<file path="src/rtl/rom_fetch_if.sv">
// Fetch-unit bus: boot ROM read port, redirect input and the decode-side valid/ready output.
// The master modport is the fetch unit; the slave modport is the ROM/decode side.
interface rom_fetch_if #(
  parameter int ROM_W = 11
);
  logic [ROM_W-1:0] rom_adr;
  logic [31:0]      rom_dat;
  logic             redirect_valid;
  logic [31:0]      redirect_pc;
  logic             out_valid;
  logic             out_ready;
  logic [31:0]      out_pc;
  logic [31:0]      out_instr;
  logic             out_fault;

  modport master (
    output rom_adr, out_valid, out_pc, out_instr, out_fault,
    input  rom_dat, redirect_valid, redirect_pc, out_ready
  );

  modport slave (
    input  rom_adr, out_valid, out_pc, out_instr, out_fault,
    output rom_dat, redirect_valid, redirect_pc, out_ready
  );
endinterface

</file>
<file path="src/rtl/rom_fetch.sv">
// Instruction fetch front end: PC, one-cycle ROM read in flight, 2-entry output buffer,
// redirect flush and halt-on-fault.
module rom_fetch #(
  parameter logic [31:0] RESET_PC = 32'h0000_0000,
  parameter int          ROM_SIZE = 8192
) (
  input  logic      clk,
  input  logic      rst,
  rom_fetch_if.master bus
);
  localparam int RomWidth = $clog2(ROM_SIZE / 4);

  logic [31:0] r_pc_p0;
  logic        r_vld_p1;
  logic [31:0] r_pc_p1;
  logic        r_fault_p1;
  logic [31:0] r_fifo_pc    [2];
  logic [31:0] r_fifo_instr [2];
  logic [1:0]  r_fifo_fault;
  logic        r_wr_ptr;
  logic        r_rd_ptr;
  logic [1:0]  r_count;
  logic        r_halted;

  logic        w_pop;
  logic        w_push;
  logic        w_issue;
  logic        w_pc_fault;
  logic [2:0]  w_occ;

  function automatic logic pc_fault(input logic [31:0] pc);
    return (pc[1:0] != 2'b00) || (pc[31:RomWidth+2] != '0);
  endfunction

  assign bus.rom_adr   = r_pc_p0[RomWidth+1:2];
  assign bus.out_valid = (r_count != 2'd0);
  assign bus.out_pc    = r_fifo_pc[r_rd_ptr];
  assign bus.out_instr = r_fifo_instr[r_rd_ptr];
  assign bus.out_fault = r_fifo_fault[r_rd_ptr];

  assign w_pop      = bus.out_valid && bus.out_ready;
  assign w_push     = r_vld_p1;
  assign w_pc_fault = pc_fault(r_pc_p0);
  // Occupancy after this cycle's pop, counting the read already in flight.
  assign w_occ      = {1'b0, r_count} + {2'b00, r_vld_p1} - {2'b00, w_pop};
  assign w_issue    = !rst && !bus.redirect_valid && !r_halted && (w_occ < 3'd2);

  always_ff @(posedge clk) begin
    if (rst) begin
      r_pc_p0         <= RESET_PC;
      r_vld_p1        <= 1'b0;
      r_pc_p1         <= '0;
      r_fault_p1      <= 1'b0;
      r_fifo_pc[0]    <= '0;
      r_fifo_pc[1]    <= '0;
      r_fifo_instr[0] <= '0;
      r_fifo_instr[1] <= '0;
      r_fifo_fault    <= '0;
      r_wr_ptr        <= 1'b0;
      r_rd_ptr        <= 1'b0;
      r_count         <= '0;
      r_halted        <= 1'b0;
    end else if (bus.redirect_valid) begin
      // The response landing this cycle belongs to the old stream and is dropped.
      r_pc_p0  <= bus.redirect_pc;
      r_vld_p1 <= 1'b0;
      r_wr_ptr <= 1'b0;
      r_rd_ptr <= 1'b0;
      r_count  <= '0;
      r_halted <= 1'b0;
    end else begin
      // p0 -> p1: address presented to the ROM this cycle
      r_vld_p1 <= w_issue;
      if (w_issue) begin
        r_pc_p1    <= r_pc_p0;
        r_fault_p1 <= w_pc_fault;
        r_pc_p0    <= r_pc_p0 + 32'd4;
        if (w_pc_fault) r_halted <= 1'b1;
      end
      // p1 -> buffer: ROM data captured alongside its PC
      if (w_push) begin
        r_fifo_pc[r_wr_ptr]    <= r_pc_p1;
        r_fifo_instr[r_wr_ptr] <= r_fault_p1 ? 32'h0 : bus.rom_dat;
        r_fifo_fault[r_wr_ptr] <= r_fault_p1;
        r_wr_ptr               <= ~r_wr_ptr;
      end
      if (w_pop) r_rd_ptr <= ~r_rd_ptr;
      r_count <= r_count + {1'b0, w_push} - {1'b0, w_pop};
    end
  end
endmodule

</file>
<file path="src/flat_wrapper.sv">
// flat-port wrapper written by rule: the top's interface ports become plain ports
module rom_fetch_flat 
#(
  parameter logic [31:0] RESET_PC = 32'h0000_0000,
  parameter int          ROM_SIZE = 8192
)
  (clk, rst, bus_rom_adr, bus_out_valid, bus_out_pc, bus_out_instr, bus_out_fault, bus_rom_dat, bus_redirect_valid, bus_redirect_pc, bus_out_ready);
  rom_fetch_if bus_i ();
  input  logic clk;
  input  logic rst;
  output wire logic [$bits(bus_i.rom_adr)-1:0] bus_rom_adr;
  output wire logic [$bits(bus_i.out_valid)-1:0] bus_out_valid;
  output wire logic [$bits(bus_i.out_pc)-1:0] bus_out_pc;
  output wire logic [$bits(bus_i.out_instr)-1:0] bus_out_instr;
  output wire logic [$bits(bus_i.out_fault)-1:0] bus_out_fault;
  input wire logic [$bits(bus_i.rom_dat)-1:0] bus_rom_dat;
  input wire logic [$bits(bus_i.redirect_valid)-1:0] bus_redirect_valid;
  input wire logic [$bits(bus_i.redirect_pc)-1:0] bus_redirect_pc;
  input wire logic [$bits(bus_i.out_ready)-1:0] bus_out_ready;
  assign bus_rom_adr = bus_i.rom_adr;
  assign bus_out_valid = bus_i.out_valid;
  assign bus_out_pc = bus_i.out_pc;
  assign bus_out_instr = bus_i.out_instr;
  assign bus_out_fault = bus_i.out_fault;
  assign bus_i.rom_dat = bus_rom_dat;
  assign bus_i.redirect_valid = bus_redirect_valid;
  assign bus_i.redirect_pc = bus_redirect_pc;
  assign bus_i.out_ready = bus_out_ready;
  rom_fetch #(.RESET_PC(RESET_PC), .ROM_SIZE(ROM_SIZE)) u_core (.clk(clk), .rst(rst), .bus(bus_i));
endmodule
</file>
<file path="config.mk">
export PLATFORM = asap7
export DESIGN_NAME = rom_fetch_flat
export DESIGN_NICKNAME = d
export VERILOG_FILES = /design/src/rtl/rom_fetch_if.sv /design/src/rtl/rom_fetch.sv /design/src/flat_wrapper.sv
export SDC_FILE = /design/constraint.sdc
export NUM_CORES = 1
export LEC_CHECK = 0
export BUFFER_PORTS_ARGS = -buffer_cell BUFx2_ASAP7_75t_R
export CAP_MARGIN = 20
export CELL_PAD_IN_SITES_DETAIL_PLACEMENT = 2
export CELL_PAD_IN_SITES_GLOBAL_PLACEMENT = 2
export CORE_ASPECT_RATIO = 0.7
export CORE_MARGIN = 1
export CORE_UTILIZATION = 34
export CORNER = BC
export DETAILED_ROUTE_END_ITERATION = 10
export PLACE_DENSITY = 0.76
export RECOVER_POWER = 50
export SKIP_CTS_REPAIR_TIMING = 1
export SLEW_MARGIN = 20
export SYNTH_ARGS = -nofsm -noshare
export SYNTH_HDL_FRONTEND = slang
export SYNTH_SLANG_ARGS = --single-unit
</file>
<file path="constraint.sdc">
# times in ps, capacitances in fF
create_clock -name clk -period 180 [get_ports clk]
set_input_delay 27 -clock clk [delete_from_list [all_inputs] [get_ports clk]]
set_output_delay 27 -clock clk [all_outputs]
set_load 0.5 [all_outputs]
</file>
# ---- Word level (Yosys, flattened, before mapping)
# Memory sizes are Yosys's and may differ from the RTL's. A register that Yosys moved wholly into a read port is not among the register bits.
# Index checks and enable logic that the tools add are counted.
dict set report totals {
  reg_bits 73
  latchBits 0
  mem_bits_rw 128
  mem_bits_ro 0
  memories 2
}
# memory words width rd rd_ports_with_merged_regs wr line_no
set mem_list {}
lappend mem_list {u_core.r_fifo_instr 2 32 1 1 2 rom_fetch.sv:18} ;# logic [31:0] r_fifo_instr [2];
lappend mem_list {u_core.r_fifo_pc 2 32 1 1 2 rom_fetch.sv:17} ;# logic [31:0] r_fifo_pc [2];
dict set report op_classes {
  n_addsub 5
  n_mul 0
  div 0
  n_lt_le_gt_ge 4
  n_eq_ne 0
  shifts 0
  n_mux 24
  bitwise_logic 3
  n_reduce_logical 19
}
# operator n
set op_table {}
lappend op_table {{2-to-1 mux 32 bit} 5}
lappend op_table {{OR reduction 32 bit} 2}
lappend op_table {{adder 32 x 3 -> 32 bit (second input constant)} 1}
lappend op_table {{nonzero test 19 bit} 1}
lappend op_table {{2-to-1 mux 1 bit} 17}
lappend op_table {{AND reduction 2 bit} 3}
lappend op_table {{nonzero test 2 bit} 3}
lappend op_table {{logical AND 1 bit} 5}
lappend op_table {{< comparator 1 x 2 -> 1 bit (second input constant)} 2}
lappend op_table {{adder 2 x 1 -> 3 bit} 1}
lappend op_table {{zero test 1 bit} 3}
lappend op_table {{< comparator 3 x 2 -> 1 bit (second input constant)} 1}
lappend op_table {{inverter 1 bit} 3}
lappend op_table {{subtractor 3 x 1 -> 3 bit} 1}
lappend op_table {{adder 2 x 1 -> 2 bit} 1}
lappend op_table {{bitwise mux 2 bit} 1}
lappend op_table {{OR reduction 2 bit} 1}
lappend op_table {{subtractor 2 x 1 -> 2 bit} 1}
lappend op_table {{demux 1 bit (select 1 bit)} 1}
lappend op_table {{greater-or-equal comparator 1 bit (second input constant)} 1}
lappend op_table {{logical OR 1 bit} 1}

# ---- Logic depth before layout (Yosys ltp)
# Gate-level depths: netlist of run 1.
dict set report logic_depth {
  word_depth 7
  ltp_mapped 8
}

# ---- Worst setup path before layout of run 1
# No wires, ideal clock.
dict set report synth_timing {
  kind {register -> register}
  start {register u_core.r_pc_p0[16]}
  end {register u_core.r_pc_p0[29]}
  setup_ps 15.3
  arrival_time_ps 188.1
  required_time_ps 164.7
  setup_slack_ps -23.4
  path_stages_with_launch 7
  path_buffers 1
  period_less_slack_ps 203.4
  path_cell_list {DFFHQNx1 -> BUFx6f -> OR5x1 -> OR4x1 -> OR4x1 -> NAND2x1 -> AO32x2}
}
dict set report synth_between {
  elab_chain_cells 3
}
# item line_no
set synth_rtl {}
lappend synth_rtl {{start, declared} rom_fetch.sv:13} ;# logic [31:0] r_pc_p0;
lappend synth_rtl {{start signal, assigned} rom_fetch.sv:65} ;# r_pc_p0 <= bus.redirect_pc;
lappend synth_rtl {{start signal, assigned} rom_fetch.sv:77} ;# r_pc_p0 <= r_pc_p0 + 32'd4;
lappend synth_rtl {{adder 32 x 3 -> 32 bit} rom_fetch.sv:77}
lappend synth_rtl {{2-to-1 mux 32 bit} rom_fetch.sv:74} ;# if (w_issue) begin
lappend synth_rtl {{2-to-1 mux 32 bit} rom_fetch.sv:63} ;# end else if (bus.redirect_valid) begin
# No other way between the ends. The select of a mux whose other input is x is not followed.
# A chain may end at the register's enable or synchronous reset.

==> key figures, run 1 <==
Status
  • Status: finished, violations left
  • Failing checks: setup timing

Routing
  • TritonRoute pass-1 iters: 4
  • Post-DRT Antenna Nets: 0
  • Iteration-0 DRC Markers: about 180
  • Wirelength per Cell: around 2.5 um
  • Vias per cell: around 7.3
  • Routed WL: 3470 um
  • Wire length on M2: between 1000 and 1500 um
  • Drt drc: 0
  • Vias: between 10000 and 15000
  • M4 WL: around 220 um
  • M3 Wirelength: between 1500 and 2000 um

Timing
  • Final hold violation count: 0
  • Max Fclk: approximately 4300 MHz
  • Setup_tns: -3313 ps
  • PnR worst setup slack: -51.2 ps
  • Slew @ Worst Pin: about 67 ps
  • Headroom to the max-slew limit: 79.1%
  • Max Slew Vio Count: 0
  • Layout Skew: about 5.4 ps
  • RSZ-0062 raised after global routing: true
  • Hold slack: between 1 and 1.5 ps
  • Final Critical Period: 231 ps
  • Final setup viols: between 100 and 150
  • Final period util: 128%

Worst setup path
  • Crit path capture type: output port
  • CP top delay family: buffers and inverters
  • Worst path slowest cell: DFFHQNx3
  • WS Path Type: reg2out
  • Startpoint types: flop
  • CP Data Arrival Time: a little over 200 ps
  • Cell mode on critical path: BUFx6f
  • Worst path cell trace: BUFx6f, BUFx6f, BUFx16f, NAND2x1, OA21x2, BUFx2
  • Crit path max fanout: 8
  • Largest stage delay, worst path: ~53 ps
  • Crit path required time: about 150 ps
  • Number of buffers and inverters on the critical path: 4

Placement
  • Port-buffer cells: approximately 140
  • RePlAce Congestion: around 0.54
  • Placed cells: ~1200
  • Placed wire-length estimate: between 2000 and 2500 um

Global route
  • GR peak layer: M2
  • M3 Use GR: 16.2%
  • Global-route wire length before repair: about 5000 um
  • Vias in the first global route: between 9000 and 10000
  • GRT M2 Usage: about a fifth
  • GRT Util Overall: around 8%
  • Grt total ovfl: 0
  • Largest net degree at the start of global routing: 59
  • GR Util M4: around 1.8%

Power and ir drop
  • Peak VDD IR: approximately 8900 uV
  • P_leak: between 100 and 150 nW
  • Pwr dens: between 20000 and 25000 nW/um2

Clock tree
  • Clock Path Buffers: 3
  • CTS tree: built
  • H-tree lvl count: 1
  • Clk sinks: roughly 200
  • CTS Buf Count: 12
  • Worst-Skew Late Latency: around 62 ps
  • Root buffer cell: BUFx8
  • Register clock-pin slew on the reported worst setup and hold paths: 15 ps

Layout
  • Most frequent cells in the layout: BUFx2, DFFHQNx1, INVx1
  • Final Instance Count excl. Fillers: roughly 1400
  • Area grow syn2layout: 26.5%
  • Final core utilization: between 40% and 50%
  • Nets@finish: 1325
  • Share of cells above drive strength 1: 44.7%
  • Ant diodes: 0
  • Leading cell type in the layout, fill and taps excluded: BUFx2

Flow run
  • Maxcap violations: 0

Yosys
  • Synth area leader: DFFHQNx1
  • Yosys reg bits: slightly above 200
  • Synth Area per Inst: around 0.13 um2
  • Unique masters post-synth: 35
  • Primary FF master, synth: DFFHQNx1
  • Top cell type's share of synthesized area: a little under half
  • Cell Area, Synth: 130 um2
  • Post-Syn Instances: between 900 and 1000
  • Syn Nets: ~1000
  • Async S/R FF share, synth: 0%
  • Synth area leaders: DFFHQNx1, AO32x1, NAND2x1
  • Synth Warn #: 1
  • Post-synthesis sequential area ratio: approximately 45%

Die
  • Placement Rows: 60
  • Starting Density: 34.4%
  • DIE AREA: approximately 470 um2
  • Die Ht: approximately 18 um
  • CORE AREA: 378 um2
  • Die width: between 20 and 30 um
  • I/O pins: approximately 150

Worst hold path
  • Min-Delay Path Class: in2reg
## per-stage QoR
stage | cell area [um2] | worst slack [ps] | power, mW
2_1_floorplan | 131 | -23.3 | 2.16
3_3_place_gp | 148 | -19.6 | 2.30
3_5_place_dp | 148 | -22.2 | 2.31
4_1_cts | 153 | -51.9 | 3.56
5_1_grt | 164 | -56.7 | 3.70
6_report | 164 | -51.2 | 3.61
## Yosys cell counts, types with 4 or more instances
cell type,count
AND2x2,15
AND3x1,8
AND4x1,6
AO21x1,10
AO22x1,20
AO32x1,80
AOI211x1,7
AOI21x1,10
BUFx2,88
BUFx3,5
DFFHQNx1,202
INVx1,133
NAND2x1,106
NOR2x1,27
NOR3x1,4
OA211x2,33
OA21x2,81
OAI21x1,5
OAI22x1,57
OR2x2,12
OR3x1,19
OR4x1,11
XNOR2x2,5
## kinds of logic (layout without fill, tap and decap cells)
group	count (synthesis)	in the layout	synth area share [%]
AOI/OAI and AO/OA	312	312	28.9
buffers and inverters	230	529	10.1
and+or+nand+nor	214	214	15.0
DFF	202	202	45.3
xor gates and xnor gates	6	6	0.740
## cell type report
class / instances / area (um2)
clock buffers: 19 / 4.53
clock inverters: 1 / 0.0729
fillers: 2319 / 213
inverters: 134 / 5.93
multi-input cells: 532 / 58.9
flip-flops and latches: 202 / 58.9
well taps: 120 / 3.50
repair buffers: 375 / 32.6
## sequential cells by signal, summed over array words and instances, names as in the netlist, named ones only
| signal | flops |
|---|---|
| u_core.r_wr_ptr | 1 |
| u_core.r_fifo_pc | 64 |
| u_core.r_fifo_instr | 64 |
| u_core.r_fault_p1 | 1 |
| u_core.r_rd_ptr | 1 |
| u_core.r_fifo_fault | 2 |
| u_core.r_count | 2 |
| u_core.r_halted | 1 |
| u_core.r_pc_p1 | 32 |
| u_core.r_pc_p0 | 32 |
| u_core.r_vld_p1 | 1 |
## worst paths after layout
check                           start                 endpoint  slack [ps]  cells after the start
setup / recovery                 flop        bus_out_instr[17]         -51                      6
hold / removal    bus_redirect_pc[27]       u_core.r_pc_p0[27]           1                      4
setup reg to reg    u_core.r_pc_p0[6]       u_core.r_pc_p0[29]         -20                      6
hold reg to reg    u_core.r_pc_p1[19]  u_core.r_fifo_pc[0][19]          35                      1
## tightest hold or removal path: stages
cell and delay [ps]:
BUFx2 10, BUFx2 12, AO22x1 13, AO32x1 13
## per-layer routing
layer | part of all wire [%] | vias up
M7 | 0 | -
M6 | 0 | 0
M5 | 3.5 | 0
M4 | 6.4 | 117
M3 | 48 | 473
M2 | 42 | 5635
M1 | - | 3930
## power by group
group,total (mW),switching (mW),internal (mW),leakage [nW]
logic,0.510,0.242,0.268,73.8
registers,1.81,0.0484,1.76,33.2
clock network,1.29,0.596,0.693,4.44
No activity file was read; power rests on OpenSTA's default activity.
==> inputs of run 2 (changes only) <==
--- a/config.mk
+++ b/config.mk
@@ -14,6 +14,7 @@
 export CORE_UTILIZATION = 34
 export CORNER = BC
 export DETAILED_ROUTE_END_ITERATION = 10
+export GPL_TIMING_DRIVEN = 0
 export PLACE_DENSITY = 0.76
 export RECOVER_POWER = 50
 export SKIP_CTS_REPAIR_TIMING = 1
==> key figures, run 2 (synthesis results as in run 1) <==
Status
  • Status: finished, violations left
  • Failing checks: setup timing

Worst setup path
  • Crit path required time: roughly 150 ps
  • Reg-to-reg critical path startpoint: u_core.r_pc_p0[14]
  • R2R Path End: u_core.r_pc_p0[29]
  • WS Path Type: reg2out
  • Crit path max fanout: 10
  • Startpoint types: flop
  • Cell count of the worst reg-to-reg path: 6
  • Worst path slowest cell: DFFHQNx1
  • CP Data Arrival Time: approximately 190 ps
  • Reg2reg setup slack: -37 ps
  • Largest stage delay, worst path: between 40 and 50 ps
  • Worst path cell trace: BUFx5, BUFx3, OA21x2, BUFx2
  • Crit path capture type: output port

Placement
  • RePlAce Congestion: about 0.55
  • Pre-CTS setup slack: -39.2 ps
  • Port-buffer cells: between 100 and 150
  • Placed cells: 1227
  • DP Area: 145 um2
  • Placed wire-length estimate: ~2600 um

Die
  • CORE AREA: 378 um2
  • DIE AREA: between 400 and 500 um2
  • Die width: roughly 25 um
  • Placement Rows: 60
  • I/O pins: approximately 150
  • Die Ht: between 15 and 20 um
  • Starting Density: between 30% and 40%

Timing
  • Final Critical Period: around 220 ps
  • PnR worst setup slack: -39.0 ps
  • Max Slew Vio Count: 0
  • Slew @ Worst Pin: 56.6 ps
  • Setup_tns: -3136 ps
  • Layout Skew: roughly 8 ps
  • Headroom to the max-slew limit: roughly 82%
  • Max Fclk: 4570 MHz
  • Hold slack: roughly 0.79 ps
  • Final setup viols: ~160
  • RSZ-0062 raised after global routing: true
  • Final period util: 122%
  • Final hold violation count: 0

Layout
  • Sequential Area: between 50 and 60 um2
  • Area grow syn2layout: 28.0%
  • Share of cells above drive strength 1: between 40% and 50%
  • Leading cell type in the layout, fill and taps excluded: BUFx2
  • Largest regs: u_core.r_fifo_instr: 64 flops, u_core.r_fifo_pc: 64 flops
  • Area of the multi-input gates: 59.3 um2
  • Nets@finish: between 1000 and 1500
  • Final Instance Count excl. Fillers: 1409
  • # fillers: approximately 2300
  • Fin area: roughly 170 um2
  • Ant diodes: 0
  • Most frequent cells in the layout: BUFx2, DFFHQNx1, INVx1

Worst hold path
  • WHS Endpoint: u_core.r_pc_p0[10]
  • Cells on Worst Hold Path: 4
  • Min-delay src: bus_redirect_pc[10]
  • Min-Delay Path Class: in2reg

Global route
  • Largest net degree at the start of global routing: 26
  • Grt total ovfl: 0
  • Vias in the first global route: 9063
  • Global-route wire length before repair: approximately 5200 um
  • GRT Util Overall: just under 9%

Clock tree
  • Root buffer cell: BUFx8
  • Worst-Skew Late Latency: about 64 ps
  • CTS Buf Count: 13
  • Clock Path Buffers: 3
  • Clk sinks: 202
  • Register clock-pin slew on the reported worst setup and hold paths: ~16 ps
  • CTS tree: built
  • H-tree lvl count: 1

Power and ir drop
  • P_leak: between 100 and 150 nW
  • Pwr dens: 22200 nW/um2
  • Peak VDD IR: about 8000 uV

Routing
  • M3 Wirelength: 1740 um
  • Iteration-0 DRC Markers: around 190
  • Wirelength per Cell: 2.75 um
  • TritonRoute pass-1 iters: 6
  • M4 WL: 265 um
  • Vias: 10613
  • Wire length on M2: roughly 1700 um
  • Routed WL: around 3900 um
  • Drt drc: 0
  • Post-DRT Antenna Nets: 0
  • Vias per cell: about 7.5

Flow run
  • Maxcap violations: 0
[run 2: metal layers]
| metal | global-route usage (%) | part of all wire, % |
|---|---|---|
| M2 | 23.9 | 45 |
| M3 | 15.8 | 45 |
| M4 | 1.79 | 6.8 |
| M5 | 1.83 | 3.1 |
| M6 | 0 | 0 |
| M7 | 0 | 0 |
[run 2: worst max-delay path, delay by kind of cell (launching register included)]
family	cells	cell delay (ps)
AOI/OAI and AO/OA	1	21
buffers and inverters	3	64
DFF	1	41
[run 2: report_power, final]
part	switching (mW)	total, mW	internal [mW]
Combinational	0.248	0.538	0.291
Sequential	0.0619	1.83	1.76
Clock	0.628	1.33	0.702
Total	0.938	3.69	2.76
[run 2: layout make-up]
cell class                 count  share of cell area, %
sequential                   202                   35.4
tap                          120                   2.10
timing repair buffer         307                   14.6
buffer                        93                   5.70
clock inverter                 3                  0.175
clock buffer                  18                   2.71
inverter                     134                   3.63
multi-input combinational    532                   35.6
[run 2: metrics by stage]
stage               utilization (%)  power [mW]
finish                         44.0        3.69
CTS                            39.5        3.58
floorplan                         -        2.16
detailed placement             38.3        2.29
global placement               38.3        2.29
global route                   44.0        3.78
[run 2: how the worst max path moves through the flow]
stage,from,endpoint,cells past startpoint
after global placement,u_core.r_pc_p0[15],u_core.r_pc_p0[29],5
after floorplan,u_core.r_pc_p0[16],u_core.r_pc_p0[29],6
after global routing,flop,bus_out_instr[29],4
after detailed placement,u_core.r_pc_p0[15],u_core.r_pc_p0[29],5
after CTS,flop,bus_out_pc[30],5
final,flop,bus_out_instr[29],4
==> inputs of run 3 (changes only) <==
--- a/config.mk
+++ b/config.mk
@@ -5,6 +5,7 @@
 export SDC_FILE = /design/constraint.sdc
 export NUM_CORES = 1
 export LEC_CHECK = 0
+export ABC_AREA = 1
 export BUFFER_PORTS_ARGS = -buffer_cell BUFx2_ASAP7_75t_R
 export CAP_MARGIN = 20
 export CELL_PAD_IN_SITES_DETAIL_PLACEMENT = 2
@@ -15,7 +16,7 @@
 export CORNER = BC
 export DETAILED_ROUTE_END_ITERATION = 10
 export GPL_TIMING_DRIVEN = 0
-export PLACE_DENSITY = 0.76
+export PLACE_DENSITY = 0.77
 export RECOVER_POWER = 50
 export SKIP_CTS_REPAIR_TIMING = 1
 export SLEW_MARGIN = 20
==> key figures, run 3 <==
Worst setup path
  • Number of buffers and inverters on the critical path: 3
  • Cell mode on critical path: BUFx6f
  • Crit path max fanout: 6
  • CP Data Arrival Time: around 280 ps
  • Startpoint types: flop
  • Critical path depth: 10
  • Worst path slowest cell: DFFHQNx1
  • CP top delay family: simple AND/OR/NAND/NOR gates
  • Setup crit start: u_core.r_count[1]
  • Cell count of the worst reg-to-reg path: 10
  • Largest stage delay, worst path: ~39 ps
  • Crit path capture type: flop
  • Reg2reg setup slack: -47 ps
  • Reg-to-reg critical path startpoint: u_core.r_count[1]
  • Crit path required time: around 230 ps
  • Worst path cell trace: BUFx6f, AOI21x1, NOR2x1, OAI21x1, XOR2x2, NOR2x2, BUFx6f, BUFx6f, NAND2x1, AND3x1
  • R2R Path End: u_core.r_pc_p1[13]
  • WS Path Type: reg2reg

Routing
  • M4 WL: roughly 190 um
  • Vias: between 10000 and 15000
  • M3 Wirelength: 1750 um
  • Post-DRT Antenna Nets: 0
  • TritonRoute pass-1 iters: 4
  • Routed WL: about 3900 um
  • Wire length on M2: roughly 1800 um
  • Drt drc: 0
  • Vias per cell: just under 7
  • Wirelength per Cell: about 2.4 um
  • Iteration-0 DRC Markers: 163

Timing
  • Slew @ Worst Pin: approximately 78 ps
  • Max Fclk: ~4400 MHz
  • Final setup viols: roughly 130
  • Max Slew Vio Count: 0
  • Headroom to the max-slew limit: about three quarters
  • PnR worst setup slack: -46.7 ps
  • Hold slack: -0.0389 ps
  • Final period util: 126%
  • Final Critical Period: around 230 ps
  • Layout Skew: roughly 6.6 ps
  • Final hold violation count: 1
  • RSZ-0062 raised after global routing: true

Yosys
  • Largest family of logic cells by synthesized area: simple AND/OR/NAND/NOR gates
  • Compound-Gate Fraction of Synth Area: between 20% and 30%
  • Cell with the most instances after synthesis: INVx1
  • Syn Nets: approximately 1200
  • Synth area leaders: DFFHQNx1, NOR2x1, NAND2x1
  • Unique masters post-synth: 24
  • List of most frequent post-synthesis cells: INVx1, DFFHQNx1, NOR2x1, NAND2x1, AO32x1
  • Async S/R FF share, synth: 0%
  • Adder-Cell Fraction of Synth Area: 0%
  • Post-synthesis sequential area ratio: a little over two fifths
  • Post-Syn Instances: 1165
  • Synth Warn #: 1
  • Xor-xnor portion of the synthesized cell area: 1.93%
  • Synth Area per Inst: ~0.12 um2
  • Simple-Gate Fraction of Synth Area: 22.6%
  • Yosys reg bits: just over 200
  • Primary FF master, synth: DFFHQNx1
  • Cell Area, Synth: approximately 140 um2
  • Synth area leader: DFFHQNx1
  • Top cell type's share of synthesized area: roughly two fifths

Layout
  • Most frequent cells in the layout: BUFx2, INVx1, DFFHQNx1
  • Share of cells above drive strength 1: 35.3%
  • Leading cell type in the layout, fill and taps excluded: BUFx2
  • # fillers: roughly 2700
  • Largest regs: u_core.r_fifo_instr: 64 flops, u_core.r_fifo_pc: 64 flops
  • Final Instance Count excl. Fillers: 1600
  • Ant diodes: 0
  • Fin area: 177 um2
  • Nets@finish: roughly 1500
  • Area grow syn2layout: 25.3%

Die
  • Starting Density: between 30% and 40%
  • Die Ht: between 15 and 20 um
  • Die width: between 20 and 30 um
  • DIE AREA: roughly 500 um2
  • Placement Rows: 62
  • I/O pins: 145
  • CORE AREA: roughly 410 um2

Placement
  • Placed wire-length estimate: between 2000 and 3000 um
  • DP Area: between 150 and 200 um2
  • Port-buffer cells: 142
  • RePlAce Congestion: about 0.55
  • Pre-CTS setup slack: -51.2 ps
  • Placed cells: ~1400

Global route
  • GRT Util Overall: under 10%
  • Largest net degree at the start of global routing: 27
  • Grt total ovfl: 0
  • Vias in the first global route: around 10000
  • Global-route wire length before repair: 5450 um

Power and ir drop
  • Total power: 3.71 mW
  • Peak VDD IR: roughly 8500 uV
  • P_leak: about 120 nW
  • Pwr dens: between 20000 and 25000 nW/um2

Worst hold path
  • Min-Delay Path Class: in2reg
  • WHS Endpoint: u_core.r_pc_p0[10]
  • Cells on Worst Hold Path: 5
  • Min-delay src: bus_redirect_pc[10]

Clock tree
  • Root buffer cell: BUFx8
  • H-tree lvl count: 1
  • CTS tree: built
  • Clock Path Buffers: 3
  • Register clock-pin slew on the reported worst setup and hold paths: 20 ps
  • Worst-Skew Late Latency: ~64 ps
  • CTS Buf Count: 12
  • Clk sinks: slightly above 200

Status
  • Status: finished, violations left
  • Failing checks: hold timing, setup timing

Flow run
  • Maxcap violations: 0
run 3: cell count changes after synthesis, sizes merged, moves of 18 or more:
cell   change
AND3      +35
AO21      +67
OA21      -77
OR3       -18
NOR2     +113
OA211     -31
INV       +80
OAI22     -57
NAND2     +27
AOI21     +49
run 3: cells by family (layout without fill, tap and decap cells):
| family | count (synthesis) | in the layout |
|---|---|---|
| buffers and inverters | 305 | 616 |
| DFF | 202 | 202 |
| AOI/OAI and AO/OA | 282 | 282 |
| and+or+nand+nor | 359 | 359 |
| xor gates and xnor gates | 17 | 17 |
run 3: worst min-delay path: stages:
cell     delay, ps
BUFx2           10
BUFx2           12
AND2x2          13
AOI21x1          6
AOI21x1          6
run 3: cell type report:
type | count | area (um2) | area share [%]
Buffer | 84 | 8.50 | 4.81
Clock buffer | 17 | 4.27 | 2.42
Clock inverter | 2 | 0.175 | 0.0991
Inverter | 214 | 9.67 | 5.47
Multi-Input combinational cell | 658 | 67.9 | 38.5
Sequential cell | 202 | 59.1 | 33.5
Tap cell | 124 | 3.62 | 2.05
Timing Repair Buffer | 299 | 23.4 | 13.2
run 3: report_power, final:
group          switching, mW  leakage (nW)  internal (mW)
Sequential            0.0546          33.6           1.77
Combinational          0.315          77.6          0.297
Clock                  0.610          4.29          0.660
Total                  0.980           116           2.73
run 3: how the worst max path moves through the flow:
stage	to	slack [ps]
2_1_floorplan	u_core.r_pc_p1[6]	-29
3_3_place_gp	u_core.r_pc_p0[23]	-48
3_5_place_dp	u_core.r_pc_p0[23]	-51
4_1_cts	bus_out_pc[9]	-66
5_1_grt	u_core.r_pc_p1[22]	-54
6_report	u_core.r_pc_p1[13]	-47
run 3: metal layers:
layer  vias up  track usage (%)  share of wire (%)
M1        4377                -                  -
M2        6196             21.8                 46
M3         423             16.3                 45
M4         139             1.57                4.8
M5           0             1.75                4.0
M6           0                0                  0
M7           -                0                  0
run 3: stage by stage:
stage	setup TNS, ps	util, %	hold WS (ps)
6_report	-4933	43.4	-0.0389
5_1_grt	-6005	43.4	-1.26
4_1_cts	-7805	39.5	-21.5
3_5_place_dp	-5555	38.4	35.6
3_3_place_gp	-5306	38.4	35.1
2_1_floorplan	-1662	-	33.0
